==> src/rtl/mem_ctrl_pkg.sv <==
// Shared types for the byte-wide memory bus controller: bus direction levels,
// requester ids and sequencer states.
package mem_ctrl_pkg;

  typedef logic [31:0] addr_t;
  typedef logic [31:0] word_t;
  typedef logic [7:0]  byte_t;

  localparam logic READ_SIGNAL  = 1'b1;
  localparam logic WRITE_SIGNAL = 1'b0;

  typedef enum logic {
    SRC_IF = 1'b0,
    SRC_LS = 1'b1
  } src_e;

  typedef enum logic [1:0] {
    ST_IDLE = 2'd0,
    ST_RD   = 2'd1,
    ST_WR   = 2'd2,
    ST_DONE = 2'd3
  } state_e;

  // Index of the final beat; the illegal size code 2 behaves as a word.
  function automatic logic [1:0] size_to_last(input logic [1:0] size);
    return (size == 2'd2) ? 2'd3 : size;
  endfunction

endpackage

==> src/rtl/mem_ctrl.sv <==
// Byte-serial memory bus master arbitrating IF refills against LS accesses;
// assembles little-endian read words and serialises store bytes.
module mem_ctrl
  import mem_ctrl_pkg::*;
#(
  parameter int unsigned ADDR_W = 32,
  parameter int unsigned RD_LAT = 1
) (
  input  logic              clk,
  input  logic              rst,
  input  logic              rdy,
  input  logic              if_req,
  input  logic [ADDR_W-1:0] if_addr,
  output logic              if_done,
  output logic [31:0]       if_data,
  input  logic              ls_req,
  input  logic              ls_we,
  input  logic [1:0]        ls_size,
  input  logic [ADDR_W-1:0] ls_addr,
  input  logic [31:0]       ls_wdata,
  output logic              ls_done,
  output logic [31:0]       ls_rdata,
  input  logic [7:0]        mem_din,
  output logic [7:0]        mem_dout,
  output logic [ADDR_W-1:0] mem_a,
  output logic              mem_r_nw
);

  if (RD_LAT != 1) begin : g_rd_lat_check
    $error("mem_ctrl: only RD_LAT=1 is supported");
  end

  state_e            state_q, state_d;
  logic [1:0]        cnt_q, cnt_d;
  logic [1:0]        last_q, last_d;
  logic [ADDR_W-1:0] base_q, base_d;
  src_e              src_q, src_d;
  src_e              last_grant_q, last_grant_d;
  word_t             wdata_q, wdata_d;
  word_t             asm_q, asm_d;
  logic [ADDR_W-1:0] mem_a_q, mem_a_d;
  byte_t             mem_dout_q, mem_dout_d;
  logic              mem_r_nw_q, mem_r_nw_d;
  logic              if_done_q, if_done_d;
  logic              ls_done_q, ls_done_d;
  word_t             if_data_q, if_data_d;
  word_t             ls_rdata_q, ls_rdata_d;

  logic              grant_valid;
  src_e              grant_src;
  logic              grant_we;
  logic [1:0]        cnt_inc;

  // Round-robin only matters on a tie: the side not served last wins.
  always_comb begin
    grant_valid = if_req | ls_req;
    if (if_req && ls_req) begin
      grant_src = (last_grant_q == SRC_IF) ? SRC_LS : SRC_IF;
    end else if (if_req) begin
      grant_src = SRC_IF;
    end else begin
      grant_src = SRC_LS;
    end
    grant_we = (grant_src == SRC_LS) && ls_we;
    cnt_inc  = cnt_q + 2'd1;
  end

  always_ff @(posedge clk or posedge rst) begin
    if (rst) begin
      state_q      <= ST_IDLE;
      cnt_q        <= '0;
      last_q       <= '0;
      base_q       <= '0;
      src_q        <= SRC_IF;
      last_grant_q <= SRC_IF;
      wdata_q      <= '0;
      asm_q        <= '0;
      mem_a_q      <= '0;
      mem_dout_q   <= '0;
      mem_r_nw_q   <= READ_SIGNAL;
      if_done_q    <= 1'b0;
      ls_done_q    <= 1'b0;
      if_data_q    <= '0;
      ls_rdata_q   <= '0;
    end else if (rdy) begin
      state_q      <= state_d;
      cnt_q        <= cnt_d;
      last_q       <= last_d;
      base_q       <= base_d;
      src_q        <= src_d;
      last_grant_q <= last_grant_d;
      wdata_q      <= wdata_d;
      asm_q        <= asm_d;
      mem_a_q      <= mem_a_d;
      mem_dout_q   <= mem_dout_d;
      mem_r_nw_q   <= mem_r_nw_d;
      if_done_q    <= if_done_d;
      ls_done_q    <= ls_done_d;
      if_data_q    <= if_data_d;
      ls_rdata_q   <= ls_rdata_d;
    end
  end

  always_comb begin
    state_d = state_q;
    unique case (state_q)
      ST_IDLE: if (grant_valid) state_d = grant_we ? ST_WR : ST_RD;
      ST_RD:   if (cnt_q == last_q) state_d = ST_DONE;
      ST_WR:   if (cnt_q == last_q) state_d = ST_DONE;
      ST_DONE: state_d = ST_IDLE;
      default: state_d = ST_IDLE;
    endcase
  end

  always_comb begin
    cnt_d        = cnt_q;
    last_d       = last_q;
    base_d       = base_q;
    src_d        = src_q;
    last_grant_d = last_grant_q;
    wdata_d      = wdata_q;
    asm_d        = asm_q;
    mem_a_d      = mem_a_q;
    mem_dout_d   = mem_dout_q;
    mem_r_nw_d   = READ_SIGNAL;
    if_done_d    = 1'b0;
    ls_done_d    = 1'b0;
    if_data_d    = if_data_q;
    ls_rdata_d   = ls_rdata_q;
    unique case (state_q)
      ST_IDLE: begin
        if (grant_valid) begin
          base_d  = (grant_src == SRC_IF) ? if_addr : ls_addr;
          last_d  = (grant_src == SRC_IF) ? 2'd3 : size_to_last(ls_size);
          src_d   = grant_src;
          wdata_d = ls_wdata;
          mem_a_d = base_d;
          cnt_d   = '0;
          asm_d   = '0;
          if (grant_we) begin
            mem_dout_d = ls_wdata[7:0];
            mem_r_nw_d = WRITE_SIGNAL;
          end
        end
      end
      ST_RD: begin
        asm_d[{cnt_q, 3'b000} +: 8] = mem_din;
        if (cnt_q == last_q) begin
          if (src_q == SRC_IF) begin
            if_data_d = asm_d;
            if_done_d = 1'b1;
          end else begin
            ls_rdata_d = asm_d;
            ls_done_d  = 1'b1;
          end
        end else begin
          cnt_d   = cnt_inc;
          mem_a_d = base_q + ADDR_W'(cnt_inc);
        end
      end
      ST_WR: begin
        if (cnt_q == last_q) begin
          if (src_q == SRC_IF) if_done_d = 1'b1;
          else                 ls_done_d = 1'b1;
        end else begin
          cnt_d      = cnt_inc;
          mem_a_d    = base_q + ADDR_W'(cnt_inc);
          mem_dout_d = wdata_q[{cnt_inc, 3'b000} +: 8];
          mem_r_nw_d = WRITE_SIGNAL;
        end
      end
      ST_DONE: begin
        last_grant_d = src_q;
      end
      default: ;
    endcase
  end

  assign mem_a    = mem_a_q;
  assign mem_dout = mem_dout_q;
  assign mem_r_nw = mem_r_nw_q;
  assign if_done  = if_done_q;
  assign ls_done  = ls_done_q;
  assign if_data  = if_data_q;
  assign ls_rdata = ls_rdata_q;

endmodule

==> config.mk <==
export PLATFORM = asap7
export DESIGN_NAME = mem_ctrl
export DESIGN_NICKNAME = d
export VERILOG_FILES = /design/src/rtl/mem_ctrl_pkg.sv /design/src/rtl/mem_ctrl.sv
export SDC_FILE = /design/constraint.sdc
export NUM_CORES = 1
export LEC_CHECK = 0
export BUFFER_PORTS_ARGS = -buffer_cell BUFx2_ASAP7_75t_R
export CORE_MARGIN = 1.2
export CORE_UTILIZATION = 63
export CORNER = TC
export CTS_BUF_LIST = BUFx4_ASAP7_75t_R BUFx8_ASAP7_75t_R
export DETAILED_ROUTE_END_ITERATION = 12
export HOLD_SLACK_MARGIN = 12.0
export PLACE_DENSITY_LB_ADDON = 0.15
export REMOVE_ABC_BUFFERS = 1
export SLEW_MARGIN = 10
export SYNTH_ARGS = -nofsm -noshare
export SYNTH_HDL_FRONTEND = slang
export SYNTH_SLANG_ARGS = --single-unit
export TNS_END_PERCENT = 50
==> constraint.sdc <==
# times in ps, capacitances in fF
create_clock -name clk -period 2310 [get_ports clk]
set_input_delay 231 -clock clk [delete_from_list [all_inputs] [get_ports clk]]
set_output_delay 231 -clock clk [all_outputs]
set_load 5 [all_outputs]
==> results.ini, run 1 <==
[status]
status=complete, no violations

[drt]
antenna_left=0
drt-initial-drc-count=224
wl_per_cell_um=2.05
routed-wl-m3_um=1710
first_pass_iters=4
wl_m2_um=1130
vias=12091
drc=0
totalWireLength_um=3480
m4_length_um=505
viasPerCell=7.12

[yosys]
synth_top_cell_by_area=DFFASRHQNx1
yosysTopAreaCellShare=0.488
synth-main-ff-cell=DFFASRHQNx1
synthArstFlopShare=1.00
syn_area_per_cell_um2=0.139
synth_cell_types=36
yosysWarnings=1
ys_seq_area_frac=0.488
yosysMostFrequentCell=DFFASRHQNx1
synth_common_cells=211 x DFFASRHQNx1, 175 x AO21x1, 165 x INVx1
yosys-top-cells-area=DFFASRHQNx1 49%, OA21x2 9.4%, AO21x1 9.3%, NAND2x1 5.3%, INVx1 4.4%
ys_ff_latch=211
synth_cells=1183
synth_area_um2=164

[clocking]
cts_max_level=1
postCtsSetupBuffers=0
clock-sinks=211
post_cts_resized=0
cts_buffer_depth=3
cts_hold_buffers=0
insertion_delay_ps=98
cts-root-buf=BUFx4
cts_tree=built
cts_buffers=25
clk_pin_slew_ps=16

[setup_path]
crit_fanout=21
cp_slowest_cell=DFFASRHQNx1
cp.arrival_ps=748
crit_required_ps=2399
slowest_delay_ps=119
crit_chain=INVx1 > AND2x2 > NOR2x1 > FAx1 > INVx1 > OR5x1 > OR5x1 > OR3x1 > OR3x1 > AO32x1
reg2reg_depth=10
start_kind=flip-flop
path_class=flip-flop to flip-flop
cp-end-kind=flip-flop

[timing]
fmax_mhz=1520
fin_ws_ps=1652
finalSetupViolations=0
fin_crit_sh=0.285
maxSlewViolCount=0
holdWs_ps=57.6
relSlewSlack=0.147
fin_skew_ps=8.45
grt_setup_unrepaired=false
hold_viol=0
finalSetupTns_ps=0
period_needed_ps=658
worstMarginPinSlew_ps=273

[grt]
grt_max_degree=102
grt_pass1_wl_um=5510
overflow=0
first_global_vias=11132
track_usage=0.119

[die]
ios=219
rows=59
die_h_um=18.5
core_area_um2=256
die_w_um=18.5
dieArea_um2=344
initial_core_util=0.640

[placement]
place_congestion=0.536
placed_area_um2=187
dp_slack_ps=1663
dpl.hpwl_um=2430
place_inst=1653
port-buffer-count=218

[layout]
area_growth_pct=17.8
fin_util=0.754
antenna_cells=0
final_layout_size_suffix_gt1_frac=0.345
fin_cells=1697
layout.nets=1675
fin_area_um2=193

[power_and_ir_drop]
p_leak_nw=128
power_mw=0.638
p_per_area_nw_per_um2=3300
combPwrFrac=0.519
clockPowerShare=0.135
p_seq_frac=0.346
sw_frac_of_total=0.394
power.switching_mw=0.251
peakVddDrop_mv=1.99
intPower_mw=0.386

[worst_hold_path]
hold_depth=1
hp-class=flip-flop to flip-flop

[run]
drv_cap=0

flip-flops by register name, summed over array words and instances, names as in the netlist, 2 cells and up:
name / flops
asm_q: 32
base_q: 32
cnt_q: 2
if_data: 32
last_q: 2
ls_rdata: 32
mem_a: 32
mem_dout: 8
state_q: 2
wdata_q: 32
cells in the final DEF (no fill, tap or decap), drive strengths merged, types with 14 or more instances in the layout:
master | netlist | layout
BUF | 83 | 264
DFFASRHQN | 211 | 211
TIEHI | 1 | 211
AO21 | 175 | 175
INV | 165 | 170
OA21 | 151 | 151
NAND2 | 99 | 99
AND3 | 59 | 59
AND2 | 59 | 59
NOR2 | 33 | 33
OR3 | 28 | 28
OA211 | 15 | 15
OR2 | 14 | 14
power by group through the flow:
stage	combinational [mW]	sequential [mW]	clock (mW)
after detailed placement	0.330	0.222	0
after global routing	0.345	0.224	0.0900
after CTS	0.331	0.220	0.0863
after global placement	0.327	0.222	0
after floorplan	0.268	0.222	0
final	0.331	0.221	0.0862
layout make-up:
class,count,area (µm²)
sequential,211,80.0
clock buffer,39,5.88
timing repair buffer,225,16.6
tap,118,3.44
fill,1379,63.1
multi-input combinational,723,70.5
tie,211,9.23
inverter,165,7.26
clock inverter,5,0.321
kinds of logic after synthesis:
group,Yosys count,synth area share
buffers and inverters,248,0.0820
AO/OA/AOI/OAI,389,0.239
flip-flops,211,0.488
XOR/XNOR,18,0.0177
adder cells (fa/ha/maj),2,0.00204
AND/OR/NAND/NOR,314,0.172
other,1,0.000267
worst max-delay path, delay by kind of cell, from the launching register on:
family	cells	cell delay, ps
fa+ha+maj	1	33
buf+inv	2	148
flops	1	119
compound gates	1	31
simple gates	6	305
path summary, 6_finish.rpt:
| check | startpoint | to | slack, ps |
|---|---|---|---|
| max reg2reg | cnt_q[1] | mem_a[26] | 1652 |
| max | cnt_q[1] | mem_a[26] | 1652 |
| min reg2reg | mem_a[5] | mem_a[5] | 58 |
| min | mem_a[5] | mem_a[5] | 58 |
| max in group asynchronous | rst | wdata_q[23] | 1949 |
| min in group asynchronous | rst | ls_rdata[13] | 164 |
per-layer routing:
layer	global-route usage	vias up	part of all wire
M3	0.247	997	0.49
M1	-	4452	-
M4	0.0356	146	0.15
M5	0.0280	0	0.038
M2	0.276	6496	0.32
M6	0	0	0
M7	0	-	0
Note: power is estimated with default switching activity, not from simulation.
==> run 2: changes to the inputs <==
- CORE_UTILIZATION: 63 -> 53
- clock period: 2310 -> 570 ps (I/O delays scaled with it)
==> results.ini, run 2 (synthesis results as in run 1) <==
[status]
status=complete, no violations

[die]
dieArea_um2=400  ; +16%
rows=64  ; +8.5%
die_h_um=20.0  ; +7.9%
ios=219  ; unchanged
die_w_um=20.0  ; +7.9%
core_area_um2=302  ; +18%
initial_core_util=0.542  ; -0.0973

[drt]
vias=12866  ; +6.4%
wl_per_cell_um=2.10  ; +2.4%
totalWireLength_um=3860  ; +11%
first_pass_iters=4  ; unchanged
antenna_left=0  ; unchanged
viasPerCell=6.98  ; -2.0%
drc=0  ; unchanged
drt-initial-drc-count=355  ; +58%

[power_and_ir_drop]
peakVddDrop_mv=3.59  ; +81%
p_per_area_nw_per_um2=13000  ; +290%
p_leak_nw=140  ; +9.4%

[grt]
top_usage_layer=M2
first_global_vias=11776  ; +5.8%
grt_max_degree=93  ; -8.8%
gr-usage-m4=0.0279  ; -0.00768
globalRoutem3Util=0.234  ; -0.0127
track_usage=0.112  ; -0.00723
use_m2=0.258  ; -0.0173
overflow=0  ; unchanged
grt_pass1_wl_um=6030  ; +9.4%

[setup_path]
crit_chain=INVx1 > AND2x2 > NOR2x1 > FAx1 > INVx1 > OR5x1 > OR5x1 > OR3x1 > OR3x1 > AO32x1
cp_slowest_cell=OR5x1
cp-end-kind=flip-flop
start_kind=flip-flop
crit_required_ps=658  ; -1742 ps
slowest_delay_ps=83  ; -37 ps
cp.arrival_ps=579  ; -169 ps
cp_num_buf_inv=2  ; unchanged
crit_fanout=9  ; -57%
path_class=flip-flop to flip-flop
cp_top_family=simple AND/OR/NAND/NOR gates

[clocking]
clock-sinks=211  ; unchanged
postCtsSetupBuffers=0  ; unchanged
cts-root-buf=BUFx4
cts_hold_buffers=101  ; +101
cts_max_level=1  ; unchanged
post_cts_resized=0  ; unchanged
cts_buffers=26  ; +4.0%
cts_buffer_depth=3  ; unchanged
cts_tree=built
clk_pin_slew_ps=16  ; about the same
insertion_delay_ps=98  ; about the same

[timing]
fin_ws_ps=78.9  ; -1573 ps
finalSetupViolations=0  ; unchanged
worstMarginPinSlew_ps=254  ; -18.5 ps
finalSetupTns_ps=0  ; unchanged
hold_viol=0  ; unchanged
fin_skew_ps=7.75  ; -0.698 ps
maxSlewViolCount=0  ; unchanged
fin_crit_sh=0.862  ; +0.576
grt_setup_unrepaired=false
period_needed_ps=491  ; -167 ps
relSlewSlack=0.205  ; +0.0578
fmax_mhz=2040  ; +34%

[placement]
dp_slack_ps=86.7  ; -1576 ps
dpl.hpwl_um=2590  ; +6.4%
port-buffer-count=218  ; unchanged
place_congestion=0.545  ; +1.7%
place_inst=1675  ; +1.3%

[layout]
antenna_cells=0  ; unchanged
fin_cells=1842  ; +8.5%
final_common_cell=BUFx2
fin_util=0.676  ; -0.0774
layout.nets=1809  ; +8.0%
area_growth_pct=24.7
final_layout_size_suffix_gt1_frac=0.397  ; +0.0516
final_cell_mix=339 x BUFx2, 211 x DFFASRHQNx1, 211 x TIEHIx1

[run]
drv_cap=0  ; unchanged

[worst_hold_path]
hp-class=input pin to flip-flop

run 2: changes by cell type in the layout (fill, tap and decap cells not counted):
cell and change:
BUFx10 +1, INVx3 -2, BUFx6f +2, BUFx4 -1, BUFx8 +7, BUFx2 +121
BUFx3 +9, INVx2 -2
run 2: metrics by stage:
stage               hold WS [ps]  cell area [µm²]  total power [mW]
finish                      16.8              204              2.66
global route                12.1              204              2.75
CTS                         12.0              203              2.66
detailed placement          58.2              189              2.26
global placement            57.9              189              2.24
floorplan                   55.2              167              1.99
run 2: final cells by class:
class                   count  area (µm²)
multi-input cells         723        70.5
repair buffers            358        26.7
clock buffers              45        7.00
clock inverters             1      0.0583
fillers                  1663        97.9
well taps                 128        3.73
tie cells                 211        9.23
inverters                 165        7.26
flip-flops and latches    211        80.0
run 2: path summary, 6_finish.rpt:
check                            from           to  slack, ps  depth (start not counted)
max in group asynchronous         rst    asm_q[16]        411                          6
setup reg to reg             cnt_q[0]    mem_a[26]         79                         10
hold / removal             mem_din[1]  if_data[25]         17                          3
min in group asynchronous         rst    asm_q[13]         24                          5
hold reg to reg              mem_r_nw     mem_r_nw         58                          1
setup / recovery             cnt_q[0]    mem_a[26]         79                         10
run 2: metal layers:
| layer | share of wire | wire length, µm | vias to the layer above |
|---|---|---|---|
| M1 | - | - | 4721 |
| M2 | 0.34 | 1330 | 7083 |
| M3 | 0.51 | 1970 | 907 |
| M4 | 0.11 | 425 | 155 |
| M5 | 0.037 | 144 | 0 |
| M6 | 0 | 0 | 0 |
| M7 | 0 | 0 | - |
run 2: worst min-delay path, delay by kind of cell:
kind	cells	cell delay, ps
compound gates	2	51
buf+inv	1	19
run 2: power breakdown:
| group | internal [mW] | switching (mW) |
|---|---|---|
| Sequential | 0.744 | 0.146 |
| Clock | 0.231 | 0.153 |
| Combinational | 0.646 | 0.735 |
| Total | 1.62 | 1.03 |
==> run 3: changes to the inputs <==
- CORE_ASPECT_RATIO: default -> 1.5
==> results.ini, run 3 (synthesis results as in run 1) <==
[layout]
final_cell_mix=263 x BUFx2, 211 x DFFASRHQNx1, 211 x TIEHIx1
antenna_cells=0  ; unchanged
multi_input_area_um2=70.5  ; unchanged
area_growth_pct=21.2
layout.nets=1729  ; -4.4%
final_layout_size_suffix_gt1_frac=0.366  ; -0.0311
seq_area_um2=80.0  ; unchanged
fillers=1683  ; +1.2%
final_common_cell=BUFx2

[setup_path]
crit_fanout=12  ; +3
cp-end-kind=flip-flop
reg2reg_setup_slack_ps=88  ; +9 ps
worst-path-stages=10  ; unchanged
slowest_delay_ps=85  ; +2 ps
cp.arrival_ps=557  ; -21 ps
r2r_start=cnt_q[0]
cp_num_buf_inv=2  ; unchanged
cp_top_family=simple AND/OR/NAND/NOR gates
path_class=flip-flop to flip-flop
crit_required_ps=645  ; -12 ps
reg2reg_to=mem_a[26]
crit_chain=BUFx3 > AND2x2 > NOR2x1 > FAx1 > INVx1 > OR5x1 > OR5x1 > OR3x1 > OR3x1 > AO32x1
start_kind=flip-flop
reg2reg_depth=10  ; unchanged
cp_slowest_cell=OR5x1

[drt]
antenna_left=0  ; unchanged
viasPerCell=6.86  ; -1.8%
wl_per_cell_um=2.13  ; +1.4%
drc=0  ; unchanged
first_pass_iters=4  ; unchanged
vias=12260  ; -4.7%
totalWireLength_um=3800  ; -1.6%
drt-initial-drc-count=272  ; -23%

[timing]
fin_crit_sh=0.846  ; -0.0158
fmax_mhz=2070  ; +1.9%
period_needed_ps=482  ; -9.00 ps
maxSlewViolCount=0  ; unchanged
grt_setup_unrepaired=false
hold_viol=0  ; unchanged
relSlewSlack=0.190  ; -0.0145
finalSetupViolations=0  ; unchanged
holdWs_ps=16.3  ; -0.470 ps
worstMarginPinSlew_ps=259  ; +4.62 ps
fin_skew_ps=4.76  ; -2.99 ps

[grt]
first_global_vias=11233  ; -4.6%
gr-usage-m4=0.0314  ; +0.00353
globalRoutem3Util=0.242  ; +0.00727
overflow=0  ; unchanged
top_usage_layer=M3
grt_pass1_wl_um=5870  ; -2.7%
use_m2=0.238  ; -0.0199
grt_max_degree=91  ; -2.2%
track_usage=0.111  ; -0.00159

[worst_hold_path]
whs_endpoint=wdata_q[1]
min_from=ls_wdata[1]
hp-class=input pin to flip-flop
hold_depth=3  ; unchanged

[placement]
dpl.hpwl_um=2680  ; +3.6%
place_congestion=0.554  ; +1.7%
port-buffer-count=218  ; unchanged

[die]
die_h_um=23.9  ; +20%
dieArea_um2=401  ; +0.43%
rows=79  ; +23%
initial_core_util=0.537  ; -0.00516
ios=219  ; unchanged
die_w_um=16.8  ; -16%
core_area_um2=305  ; +0.96%

[power_and_ir_drop]
p_seq_frac=0.342  ; +0.007
power_mw=2.60  ; -2.0%
combPwrFrac=0.524  ; +0.004
sw_frac_of_total=0.394  ; +0.00429
p_leak_nw=134  ; -4.9%
p_per_area_nw_per_um2=13100  ; +0.79%
intPower_mw=1.58  ; -2.7%
clockPowerShare=0.134  ; -0.011
power.switching_mw=1.02  ; -0.94%
peakVddDrop_mv=4.82  ; +34%

[clocking]
cts_buffers=24  ; -7.7%
post_cts_resized=0  ; unchanged
cts_hold_buffers=28  ; -72%
clk_pin_slew_ps=15  ; about the same
clock-sinks=211  ; unchanged
insertion_delay_ps=82  ; -17 ps
cts-root-buf=BUFx8
cts_tree=built
cts_buffer_depth=3  ; unchanged
cts_max_level=1  ; unchanged
postCtsSetupBuffers=0  ; unchanged

[status]
status=complete, no violations

[run]
drv_cap=0  ; unchanged

-- run 3: how the worst max path moves through the flow --
stage          startpoint         to
2_1_floorplan         rst   mem_r_nw
3_3_place_gp     cnt_q[0]  mem_a[26]
3_5_place_dp     cnt_q[0]  mem_a[26]
4_1_cts          cnt_q[0]  mem_a[26]
5_1_grt          cnt_q[0]  mem_a[26]
6_report         cnt_q[0]  mem_a[26]
-- run 3: cell type report --
| cell class | count | area share |
|---|---|---|
| clock buffers | 35 | 0.0293 |
| clock inverters | 5 | 0.00147 |
| inverters | 165 | 0.0365 |
| multi-input cells | 723 | 0.355 |
| flip-flops and latches | 211 | 0.402 |
| well taps | 158 | 0.0232 |
| tie cells | 211 | 0.0464 |
| repair buffers | 280 | 0.106 |
-- run 3: power by group through the flow --
stage                     combinational, mW  clock [mW]  sequential [mW]
final                                  1.36       0.349            0.890
after global routing                   1.42       0.366            0.903
after CTS                              1.37       0.352            0.890
after detailed placement               1.36           0            0.899
after global placement                 1.35           0            0.897
after floorplan                        1.09           0            0.901
-- run 3: layer usage --
metal  routed length [µm]  part of all wire  vias to the layer above
M6                      0                 0                        0
M2                   1270              0.33                     6739
M5                    125             0.033                        0
M4                    426              0.11                      119
M3                   1980              0.52                      844
M1                      -                 -                     4558
M7                      0                 0                        -
-- run 3: per-stage QoR --
step                      setup WS, ps  utilization  cells  cell area (µm²)  TNS (ps)
after CTS                         90.0        0.647   1771              198         0
after detailed placement          93.1        0.620   1703              189         0
final                             87.9        0.651   1788              199         0
after floorplan                   -288            -   1310              167    -21831
after global placement            96.3        0.620   1703              189         0
after global routing              78.1        0.651   1788              199         0
-- run 3: tightest hold or removal path, stage by stage --
cell and delay [ps]:
BUFx2 16, OR2x2 22, OA21x2 16
